File: src/rtl/genius_btn_encoder.sv
// Purpose: player-side button front end for the Genius game. It synchronises and debounces
//          the three raw buttons, rejects chords, and emits one 2-bit code per physical press.
// Latency: a clean press raises press_valid DEBOUNCE_CYCLES+3 edges after the first edge
//          that samples it. press_ready in the same cycle as press_valid accepts it at the next edge.
// Backpressure: the press is held in EMIT with code frozen until press_ready.
//          No second press is taken until release has been stable.
// Ports:
//   clock, reset (sync, active-low) | btn[2:0] raw buttons, btn[i] -> code i
//   enable: accept new presses | press_ready: consumer takes press_code this cycle
//   press_valid/press_code: offered press (3 = chord) | busy: FSM not in IDLE
module genius_btn_encoder #(
    parameter int DEBOUNCE_CYCLES = 50000,
    parameter int CNT_W           = 16,
    parameter bit BTN_ACTIVE_LOW  = 1'b1
) (
    input  logic       clock,
    input  logic       reset,
    input  logic [2:0] btn,
    input  logic       enable,
    input  logic       press_ready,
    output logic       press_valid,
    output logic [1:0] press_code,
    output logic       busy
);

    typedef enum logic [1:0] {
        S_IDLE    = 2'd0,
        S_PRESS   = 2'd1,
        S_EMIT    = 2'd2,
        S_RELEASE = 2'd3
    } state_t;

    localparam logic [CNT_W-1:0] CNT_MAX = CNT_W'(DEBOUNCE_CYCLES - 1);
    localparam logic [2:0]       POL     = BTN_ACTIVE_LOW ? 3'b111 : 3'b000;

    state_t           r_state;
    state_t           w_state_nxt;
    logic [2:0]       r_sync1;
    logic [2:0]       r_sync2;
    logic [2:0]       r_lp;
    logic [2:0]       w_lp_nxt;
    logic [CNT_W-1:0] r_cnt;
    logic [CNT_W-1:0] w_cnt_nxt;
    logic [CNT_W-1:0] w_cnt_inc;
    logic             r_valid;
    logic             w_valid_nxt;
    logic [1:0]       r_code;
    logic [1:0]       w_code_nxt;
    logic [2:0]       w_btn_norm;
    logic [2:0]       w_p;
    logic             w_same;
    logic             w_stable;
    logic [1:0]       w_lp_code;

    // Polarity is normalised ahead of the synchroniser.
    // An all-zero reset value then means "released" regardless of board polarity.
    assign w_btn_norm = btn ^ POL;
    assign w_p        = r_sync2;

    assign w_same    = (w_p == r_lp);
    assign w_stable  = w_same && (r_cnt == CNT_MAX);
    assign w_cnt_inc = (r_cnt == CNT_MAX) ? r_cnt : r_cnt + CNT_W'(1);

    // Single button -> its index; anything else that got latched is a chord.
    always_comb begin
        w_lp_code = 2'd3;
        case (r_lp)
            3'b001:  w_lp_code = 2'd0;
            3'b010:  w_lp_code = 2'd1;
            3'b100:  w_lp_code = 2'd2;
            default: w_lp_code = 2'd3;
        endcase
    end

    always_comb begin
        w_state_nxt = r_state;
        w_lp_nxt    = r_lp;
        w_cnt_nxt   = w_same ? w_cnt_inc : '0;
        w_valid_nxt = r_valid;
        w_code_nxt  = r_code;
        case (r_state)
            S_IDLE: begin
                if (enable && (w_p != 3'b000)) begin
                    w_lp_nxt    = w_p;
                    w_cnt_nxt   = '0;
                    w_state_nxt = S_PRESS;
                end
            end
            S_PRESS: begin
                if (w_p == 3'b000) begin
                    // Bounce back to released before the level was accepted.
                    w_lp_nxt    = 3'b000;
                    w_state_nxt = S_IDLE;
                end else if (!w_same) begin
                    // Pattern changed (e.g. chord forming): debounce the new pattern.
                    w_lp_nxt  = w_p;
                    w_cnt_nxt = '0;
                end else if (!enable) begin
                    // The game stopped listening, so drop the press.
                    // It must still be released before the next press.
                    w_lp_nxt    = 3'b000;
                    w_cnt_nxt   = '0;
                    w_state_nxt = S_RELEASE;
                end else if (w_stable) begin
                    w_valid_nxt = 1'b1;
                    w_code_nxt  = w_lp_code;
                    w_state_nxt = S_EMIT;
                end
            end
            S_EMIT: begin
                if (press_ready) begin
                    w_valid_nxt = 1'b0;
                    w_lp_nxt    = 3'b000;
                    w_cnt_nxt   = '0;
                    w_state_nxt = S_RELEASE;
                end
            end
            S_RELEASE: begin
                // lp is zero here, so "stable" means released for the full debounce window.
                if (w_stable) begin
                    w_state_nxt = S_IDLE;
                end
            end
            default: begin
                w_state_nxt = S_IDLE;
            end
        endcase
    end

    always_ff @(posedge clock) begin
        if (!reset) begin
            r_state <= S_IDLE;
            r_sync1 <= 3'b000;
            r_sync2 <= 3'b000;
            r_lp    <= 3'b000;
            r_cnt   <= '0;
            r_valid <= 1'b0;
            r_code  <= 2'd0;
        end else begin
            r_state <= w_state_nxt;
            r_sync1 <= w_btn_norm;
            r_sync2 <= r_sync1;
            r_lp    <= w_lp_nxt;
            r_cnt   <= w_cnt_nxt;
            r_valid <= w_valid_nxt;
            r_code  <= w_code_nxt;
        end
    end

    assign press_valid = r_valid;
    assign press_code  = r_code;
    assign busy        = (r_state != S_IDLE);

endmodule

File: config.mk
export PLATFORM = ihp-sg13g2
export DESIGN_NAME = genius_btn_encoder
export DESIGN_NICKNAME = d
export VERILOG_FILES = /design/src/rtl/genius_btn_encoder.sv
export SDC_FILE = /design/constraint.sdc
export NUM_CORES = 1
export LEC_CHECK = 0
export BUFFER_PORTS_ARGS = -buffer_cell sg13g2_buf_2
export CAP_MARGIN = 15
export CORE_MARGIN = 25
export CORE_UTILIZATION = 45
export DETAILED_ROUTE_END_ITERATION = 16
export PLACE_DENSITY_LB_ADDON = 0.12
export SYNTH_ARGS = -nofsm -noshare
export SYNTH_HDL_FRONTEND = slang
export SYNTH_SLANG_ARGS = --single-unit
File: constraint.sdc
create_clock -name clock -period 1.4 [get_ports clock]
set_clock_uncertainty 0.05 [all_clocks]
set_input_delay 0.14 -clock clock [delete_from_list [all_inputs] [get_ports clock]]
set_output_delay 0.14 -clock clock [all_outputs]
set_load 0.02 [all_outputs]
==> parameters.txt, run 1 <==
Parameter                              Value

Status
  Status ... finished clean

Global route
  Remaining Overflow, GRT ... 0
  GRT Resource Usage Total ... between 3 and 4%
  Maximum number of pins on one net before global-route repair ... 9
  Initial antenna violation count ... 0
  Wire length of the first global-routing pass ... 6782 um
  Via count of the first global-routing pass ... ~1100

Route
  WL/cell ... 19.60 um
  Vias ... roughly 1100
  DR WL Metal4 ... 108 um
  Routed Metal3 length ... 1732 um
  Remaining routing DRC violations ... 0
  Detailed-routing iteration count for the pre-antenna-repair pass ... 4
  Initial drt markers ... 61
  Post-route Metal2 wirelength ... 2393 um
  Count of nets left with antenna violations after detail routing ... 0
  Wire length after detailed routing ... 4234 um
  Vias per Instance ... around 5.3

Critical path
  Data required time at the worst endpoint ... approximately 1.5 ns
  Crit path DAT ... between 1 and 1.5 ns
  Element type at the critical path end ... register
  Setup slack on the worst flop-to-flop path ... ~0.13 ns
  Type of element launching the critical path ... register
  CP Max Fanout ... 4
  Worst Setup Path Type ... reg2reg

STA
  Number of max-slew violations in the final report ... 0
  Highest Clock Rate ... ~800 MHz
  Number of max-fanout violations in the final report ... 0
  Hold Fails Final Rpt ... 0
  Final Cycle Share ... between 90% and 100%
  Total negative slack ... 0 ns
  Slew @ Worst Pin ... about 0.24 ns
  Shortest period the worst path allows ... between 1 and 1.5 ns
  Worst rel slew slack ... 90.51%
  Setup repair after global routing missed its margin ... no
  Final setup fails ... 0
  Minimum hold slack ... around 0.07 ns

Logic synthesis
  Avg Inst Size Synth ... approximately 18 um^2
  Compound-cell area share of the yosys netlist ... between 7 and 8%
  Synth area leaders ... sg13g2_dfrbpq_1 (54%), sg13g2_xor2_1 (5.9%), sg13g2_nor2_1 (4.6%), sg13g2_xnor2_1 (4.3%), sg13g2_and2_1 (3.7%)
  Multiplexer share of the synthesized area ... roughly 2.0%
  Share of Yosys cell area claimed by the top area cell type ... 54.22%
  Synth Flop Type ... sg13g2_dfrbpq_1
  Mapped Area ... between 2000 and 3000 um^2
  Sequential-to-total area share from yosys stat ... between 50 and 60%
  Area leader, netlist ... sg13g2_dfrbpq_1
  Number of warnings printed during yosys synthesis ... 1
  Yosys reg bits ... 30
  Largest family of logic cells by synthesized area ... simple AND/OR/NAND/NOR gates
  Count of distinct cell types in the synthesized netlist ... 25
  Synthesized-area fraction occupied by xor and xnor cells ... around a tenth
  Simple-Gate Fraction of Synth Area ... approximately 23%
  Synthesized instance count ... ~150

CTS
  H-tree level count ... 3
  CTS Buf Count ... 9
  Clock Latency Late Sink ... between 0.2 and 0.25 ns
  Number of sinks on the clock net ... 30
  Clock Path Buffers ... 2
  Library cell used as clock root buffer ... sg13g2_buf_4
  TritonCTS clock tree ... built
  Clock slew at reported path FFs ... 0.04 ns

Placement
  Hpwl dp ... approximately 3200 um
  Final weighted congestion in routability-driven placement ... roughly 0.5
  Number of port buffers ... 10
  Placed Cells incl. Taps ... slightly below 200

Power and ir drop
  Worst IR Drop VDD ... between 4 and 5 mV
  Power density cells ... 530.9 nW/um^2
  Static power due to leakage ... 170.2 nW
  Post-layout power ... about 1.7 mW

Floorplan
  Die W ... between 100 and 150 um
  Tapcells inserted ... 0
  Total number of placement rows ... 20
  Starting utilization of the core area ... between 40% and 50%
  Die span in y ... 127.6 um
  Die outline area ... ~16000 um^2
  Core outline area ... 5806 um^2
  Io pins ... 11

Final layout
  Antenna diodes ... 0
  Total Nets Final ... 223
  Proportion of layout cells with a drive suffix above 1 ... 10.19%
  P&R area growth vs syn ... 20.88%
  Number of filler cells placed in the layout ... 328
  Non-filler cells in the finished layout ... 216

Job
  Number of maximum-capacitance constraint violations ... 0

Hold path
  Class of the worst hold path ... in2reg
-- state kept, by name, summed over array words and instances, names as in the netlist --
name,count
press_code,2
r_lp,3
r_cnt,16
r_sync2,3
r_sync1,3
r_state,2
press_valid,1
-- final cells by class --
type,count,area (um^2),area share [%]
Timing Repair Buffer,26,248.6,7.586
Sequential cell,30,1470,44.85
Clock buffer,9,130.6,3.987
Tie cell,30,217.7,6.645
Inverter,8,43.55,1.329
Clock inverter,2,10.89,0.3322
Multi-Input combinational cell,111,1156,35.27
-- power breakdown --
group / switching (mW) / internal [mW]
sequential: 0.0117 / 1.18
combinational: 0.0598 / 0.0468
clock: 0.201 / 0.239
-- synth_stat cells, types with 5 or more instances --
cell type and instances:
sg13g2_and2_1 11, sg13g2_o21ai_1 8, sg13g2_nor3_1 6, sg13g2_nor2_1 17, sg13g2_xnor2_1 8, sg13g2_xor2_1 11
sg13g2_dfrbpq_1 30, sg13g2_inv_1 8, sg13g2_nand2_1 12, sg13g2_a21oi_1 8, sg13g2_nand4_1 5, sg13g2_nand3_1 6
-- cells by family (layout without fill, tap and decap cells) --
kind of cell    count (synthesis)  in the layout
simple gates                   68             68
flops                          30             30
compound gates                 21             21
xor+xnor                       19             19
buf+inv                        12             45
mux                             3              3
other cells                     1             30
-- cells in the final DEF, fill, tap and decap left out, drive strengths merged, types with 5 or more instances in the layout --
master / instances
a21oi: 8
and2: 11
buf: 32
dfrbpq: 30
inv: 10
nand2: 12
nand3: 6
nand4: 5
nor2: 17
nor3: 6
o21ai: 8
tiehi: 30
xnor2: 8
xor2: 11
-- timing repair --
| item | CTS | global route |
|---|---|---|
| gates resized for setup | 0 | 0 |
| setup buffers | 0 | 5 |
| hold endpoints to repair | 3 | 0 |
| setup endpoints to repair | 0 | 19 |
| hold buffers | 3 | 0 |
-- path summary, 6_finish.rpt --
| check | to | start | cells after the start |
|---|---|---|---|
| worst max register to register | press_code[0] | r_lp[0] | 6 |
| worst min register to register | r_sync2[2] | r_sync1[2] | 1 |
| worst min-delay path | r_sync2[2] | reset | 2 |
| worst max-delay path | press_code[0] | r_lp[0] | 6 |
-- through the flow --
stage          area, um^2  worst slack (ns)  utilization [%]
2_1_floorplan        2921            0.2279                -
3_3_place_gp         3043           0.01312            52.41
3_5_place_dp         3043           0.02883            52.41
4_1_cts              3233           0.01742            55.69
5_1_grt              3277           0.02910            56.44
6_report             3277            0.1294            56.44
-- routing by layer --
layer	GRT usage, %	vias up	part of all wire [%]
Metal2	10.42	478	57
Metal3	6.048	23	41
Metal5	0	-	0
Metal4	0	0	2.6
Metal1	-	638	-
-- critical path: stages (launching register included) --
cell and delay, ns:
sg13g2_dfrbpq_1 0.22, sg13g2_xor2_1 0.14, sg13g2_nor4_2 0.20, sg13g2_nand3_1 0.13
sg13g2_buf_1 0.13, sg13g2_or4_1 0.19, sg13g2_and3_1 0.08
Power figures use the tool's default switching activity.
==> inputs of run 2 (changes only) <==
RECOVER_POWER = 25   (was unset)
==> parameters.txt, run 2 (synthesis results as in run 1) <==
Parameter                              Value

Floorplan
  Core outline area ... just under 6000 um^2
  Starting utilization of the core area ... between 40% and 50%
  Die W ... between 100 and 150 um
  Io pins ... 11
  Tapcells inserted ... 0
  Total number of placement rows ... 20
  Die span in y ... about 130 um
  Die outline area ... 16290 um^2

Critical path
  Data required time at the worst endpoint ... 1.46 ns
  Worst-path cell with the longest stage delay ... sg13g2_dfrbpq_1
  CP Max Fanout ... 4
  Critical path cell sequence ... xor2_1 > nor4_2 > nand3_1 > buf_1 > or4_1 > and3_1
  R2R cell count ... 6
  Element type at the critical path end ... register
  Worst Setup Path Type ... reg2reg
  Buffers & Inverters on Critical Path ... 1
  WP depth ... 6
  Crit path DAT ... approximately 1.3 ns
  Largest stage delay on the critical path ... between 0.2 and 0.25 ns
  Worst path top cell family by delay ... simple AND/OR/NAND/NOR gates
  Type of element launching the critical path ... register

Route
  Wire length after detailed routing ... roughly 4200 um
  Vias ... 1144
  DR WL Metal4 ... about 130 um
  Post-route Metal2 wirelength ... 2347 um
  WL/cell ... 19.63 um
  Highest metal layer with signal wires ... Metal4
  Count of nets left with antenna violations after detail routing ... 0
  Remaining routing DRC violations ... 0
  Initial drt markers ... 60
  Routed Metal3 length ... 1761 um
  Detailed-routing iteration count for the pre-antenna-repair pass ... 4
  Vias per Instance ... around 5.3

Placement
  Final weighted congestion in routability-driven placement ... 0.4860
  Post-DP Area ... between 3000 and 4000 um^2
  Number of port buffers ... 10
  Hpwl dp ... between 3000 and 4000 um

CTS
  Library cell used as clock root buffer ... sg13g2_buf_4
  CTS Buf Count ... 9
  Resized Gates After CTS ... 0
  Number of sinks on the clock net ... 30
  Clock Path Buffers ... 2
  Clock Latency Late Sink ... 0.22 ns
  Clock slew at reported path FFs ... roughly 0.040 ns
  H-tree level count ... 3
  TritonCTS clock tree ... built

STA
  Total negative slack ... 0 ns
  Hold Fails Final Rpt ... 0
  Worst rel slew slack ... 90.61%
  Number of max-fanout violations in the final report ... 0
  Highest Clock Rate ... between 700 and 800 MHz
  Shortest period the worst path allows ... roughly 1.3 ns
  Slew @ Worst Pin ... about 0.24 ns
  Final Cycle Share ... 90.78%
  Final setup fails ... 0
  Setup repair after global routing missed its margin ... no
  Number of max-slew violations in the final report ... 0

Power and ir drop
  Post-layout power ... roughly 1.7 mW
  Power density cells ... 531.8 nW/um^2
  Static power due to leakage ... 170.1 nW
  Worst IR Drop VDD ... between 4 and 5 mV

Final layout
  Commonest cells after routing, fill and taps aside ... sg13g2_dfrbpq_1 (30), sg13g2_tiehi (30), sg13g2_nor2_1 (17)
  Post-route core utilization ... 56.38%
  Max FFs per register ... 16
  Area of all placed cells without fillers ... ~3300 um^2
  Register name with the most flops ... r_cnt
  Total Nets Final ... approximately 220
  Antenna diodes ... 0
  P&R area growth vs syn ... 20.75%
  Proportion of layout cells with a drive suffix above 1 ... a little under a tenth

Hold path
  Class of the worst hold path ... in2reg
  WHS Path Cells ... 2

Global route
  Initial antenna violation count ... 0
  Maximum number of pins on one net before global-route repair ... 9
  GRT Resource Usage Total ... ~4%
  Wire length of the first global-routing pass ... around 6800 um
  Via count of the first global-routing pass ... about 1100
  Remaining Overflow, GRT ... 0

Job
  Number of maximum-capacitance constraint violations ... 0

Status
  Status ... finished clean
[run 2: cell types whose count changed in the layout (fill, tap and decap cells not counted)]
cell,before,now
sg13g2_buf_1,11,13
sg13g2_buf_2,10,8
[run 2: final cells by class]
type,instances,area (um^2)
tie,30,217.7
multi-input combinational,111,1156
clock buffer,9,130.6
inverter,8,43.55
clock inverter,2,10.89
sequential,30,1470
fill,330,2533
timing repair buffer,26,244.9
[run 2: layer usage]
metal   vias up  GRT usage (%)
Metal1      638              -
Metal2      478          10.42
Metal3       28          6.048
Metal4        0              0
Metal5        -              0
[run 2: report_power, final]
group          switching, mW  internal (mW)
Clock                  0.202          0.239
Sequential            0.0119           1.18
Combinational         0.0598         0.0468
[run 2: worst paths after layout]
path                            startpoint       endpoint  slack (ns)
worst max-delay path               r_lp[0]  press_code[0]        0.13
worst min-delay path                 reset     r_sync2[2]        0.07
worst max register to register     r_lp[0]  press_code[0]        0.13
worst min register to register  r_sync1[2]     r_sync2[2]        0.21
[run 2: repair_timing]
item                                    in CTS  in global routing
hold buffers                                 3                  0
setup buffers                                0                  5
hold endpoints to repair                     3                  0
endpoints found under the setup margin       0                 19
[run 2: stage by stage]
step	hold slack, ns	setup WS (ns)	instances
2_1_floorplan	0.1429	0.2279	183
3_3_place_gp	0.2011	0.01312	197
3_5_place_dp	0.2045	0.02883	197
4_1_cts	0.05966	0.01742	211
5_1_grt	0.05830	0.02910	216
6_report	0.06995	0.1290	216
==> inputs of run 3 (changes only) <==
PLACE_DENSITY = 0.74   (was unset)
PLACE_DENSITY_LB_ADDON = unset   (was 0.12)
==> parameters.txt, run 3 (synthesis results as in run 1) <==
Parameter                              Value

Status
  Status ... finished clean

Power and ir drop
  Share of power burned in combinational logic ... between 5 and 6%
  Worst IR Drop VDD ... around 3.3 mV
  Power density cells ... ~530 nW/um^2
  Internal Power ... 1.461 mW
  Total net switching power ... roughly 270 uW
  Static power due to leakage ... between 150 and 200 nW
  Proportion of power drawn by the clock network ... 25.2%
  Switching fraction of total power ... between 15 and 20%
  Reg power frac ... between 60% and 70%

Hold path
  Class of the worst hold path ... in2reg

Final layout
  Commonest cells after routing, fill and taps aside ... sg13g2_dfrbpq_1 (30), sg13g2_tiehi (30), sg13g2_nor2_1 (17)
  Area taken by flip-flops and latches ... 1470 um^2
  Register name with the most flops ... r_cnt
  Non-filler cells in the finished layout ... about 210
  Area of all placed cells without fillers ... approximately 3200 um^2
  Footprint of the multi-input gates ... ~1200 um^2
  Total Nets Final ... between 200 and 250
  Number of filler cells placed in the layout ... approximately 320
  Max FFs per register ... 16
  Antenna diodes ... 0
  P&R area growth vs syn ... 19.68%
  Proportion of layout cells with a drive suffix above 1 ... 9.953%

Route
  DR WL Metal4 ... about 80 um
  Vias ... about 1100
  Highest metal layer with signal wires ... Metal4
  Wire length after detailed routing ... 3762 um
  Routed Metal3 length ... ~1500 um
  WL/cell ... approximately 18 um
  Initial drt markers ... 50
  Vias per Instance ... 5.142
  Remaining routing DRC violations ... 0
  Count of nets left with antenna violations after detail routing ... 0
  Detailed-routing iteration count for the pre-antenna-repair pass ... 4
  Post-route Metal2 wirelength ... ~2200 um

Critical path
  Buffers & Inverters on Critical Path ... 1
  Largest stage delay on the critical path ... about 0.24 ns
  CP Max Fanout ... 5
  Element type at the critical path end ... register
  Worst-path cell with the longest stage delay ... sg13g2_dfrbpq_1
  Setup slack on the worst flop-to-flop path ... between 0.1 and 0.15 ns
  Type of element launching the critical path ... register
  Worst path top cell family by delay ... simple AND/OR/NAND/NOR gates
  Crit path DAT ... 1.34 ns
  Worst Setup Path Type ... reg2reg
  Data required time at the worst endpoint ... around 1.5 ns
  Critical path cell sequence ... xor2_1 > nor4_2 > nand3_1 > buf_4 > or4_1 > and3_1

Global route
  Via count of the first global-routing pass ... between 1000 and 1500
  Remaining Overflow, GRT ... 0
  Initial antenna violation count ... 0
  GRT Resource Usage Total ... under 10%
  Wire length of the first global-routing pass ... ~6400 um
  Maximum number of pins on one net before global-route repair ... 9

Floorplan
  Starting utilization of the core area ... a little under half
  Tapcells inserted ... 0
  Die W ... 127.6 um
  Die span in y ... approximately 130 um
  Core outline area ... between 5000 and 6000 um^2
  Total number of placement rows ... 20
  Die outline area ... roughly 16000 um^2
  Io pins ... 11

STA
  Highest Clock Rate ... slightly below 800 MHz
  Slew @ Worst Pin ... 0.1886 ns
  Worst rel slew slack ... between 90% and 100%
  Hold Fails Final Rpt ... 0
  Setup repair after global routing missed its margin ... no
  Shortest period the worst path allows ... 1.292 ns
  Total negative slack ... 0 ns
  Number of max-fanout violations in the final report ... 0
  Final Cycle Share ... a little over 90%
  Number of max-slew violations in the final report ... 0
  Final setup fails ... 0

CTS
  H-tree level count ... 3
  Number of sinks on the clock net ... 30
  TritonCTS clock tree ... built
  CTS Buf Count ... 9
  Clock slew at reported path FFs ... 0.04 ns
  Clock Latency Late Sink ... about 0.22 ns
  Clock Path Buffers ... 2
  Library cell used as clock root buffer ... sg13g2_buf_4

Placement
  Hpwl dp ... between 2000 and 3000 um
  Number of port buffers ... 10
  Placed Cells incl. Taps ... 196
  Post-DP Area ... around 3000 um^2
  Final weighted congestion in routability-driven placement ... 0.4900

Job
  Number of maximum-capacitance constraint violations ... 0
[run 3: changes by cell type in the layout (fill, tap and decap cells not counted), sizes merged]
cell  previous run  this run
buf             32        27
[run 3: final cells by class]
cell class	count	share of cell area (%)
clock buffers	9	4.027
inverters	8	1.342
flip-flops and latches	30	45.30
tie cells	30	6.711
repair buffers	21	6.208
multi-input cells	111	36.07
clock inverters	2	0.3356
[run 3: stage by stage]
stage / hold slack [ns] / power, mW / utilization [%] / worst slack [ns]
floorplan: 0.1429 / 1.271 / - / 0.2279
global placement: 0.2013 / 1.292 / 52.16 / 0.1533
detailed placement: 0.2020 / 1.295 / 52.16 / 0.07341
CTS: 0.05630 / 1.745 / 55.44 / 0.05253
global route: 0.09578 / 1.802 / 55.88 / 0.007948
finish: 0.1002 / 1.727 / 55.88 / 0.1078
[run 3: worst reg2reg max path, stage delays in order, from the launching register on]
cell	delay [ns]
sg13g2_dfrbpq_1	0.24
sg13g2_xor2_1	0.14
sg13g2_nor4_2	0.21
sg13g2_nand3_1	0.16
sg13g2_buf_4	0.13
sg13g2_or4_1	0.18
sg13g2_and3_1	0.09
[run 3: power by group through the flow]
stage	clock, mW	sequential [mW]	combinational [mW]
after global routing	0.497	1.20	0.109
after detailed placement	0	1.21	0.0889
after CTS	0.457	1.19	0.0943
after global placement	0	1.21	0.0865
after floorplan	0	1.20	0.0677
final	0.435	1.19	0.0979
[run 3: what timing repair did]
action | in CTS | in global routing
endpoints found under the setup margin | 0 | 13
hold buffers | 3 | 0
hold endpoints to repair | 3 | 0
setup buffers | 0 | 1
gates resized for setup | 0 | 3
[run 3: path summary, 6_finish.rpt]
path / endpoint / startpoint / cells after the start
setup / recovery: press_code[1] / r_lp[0] / 6
hold / removal: r_state[0] / reset / 3
setup reg to reg: press_code[1] / r_lp[0] / 6
hold reg to reg: r_sync2[0] / r_sync1[0] / 1
[run 3: metal layers]
| layer | vias up | global-route usage (%) |
|---|---|---|
| Metal2 | 446 | 9.805 |
| Metal5 | - | 0 |
| Metal1 | 627 | - |
| Metal3 | 12 | 5.159 |
| Metal4 | 0 | 0 |
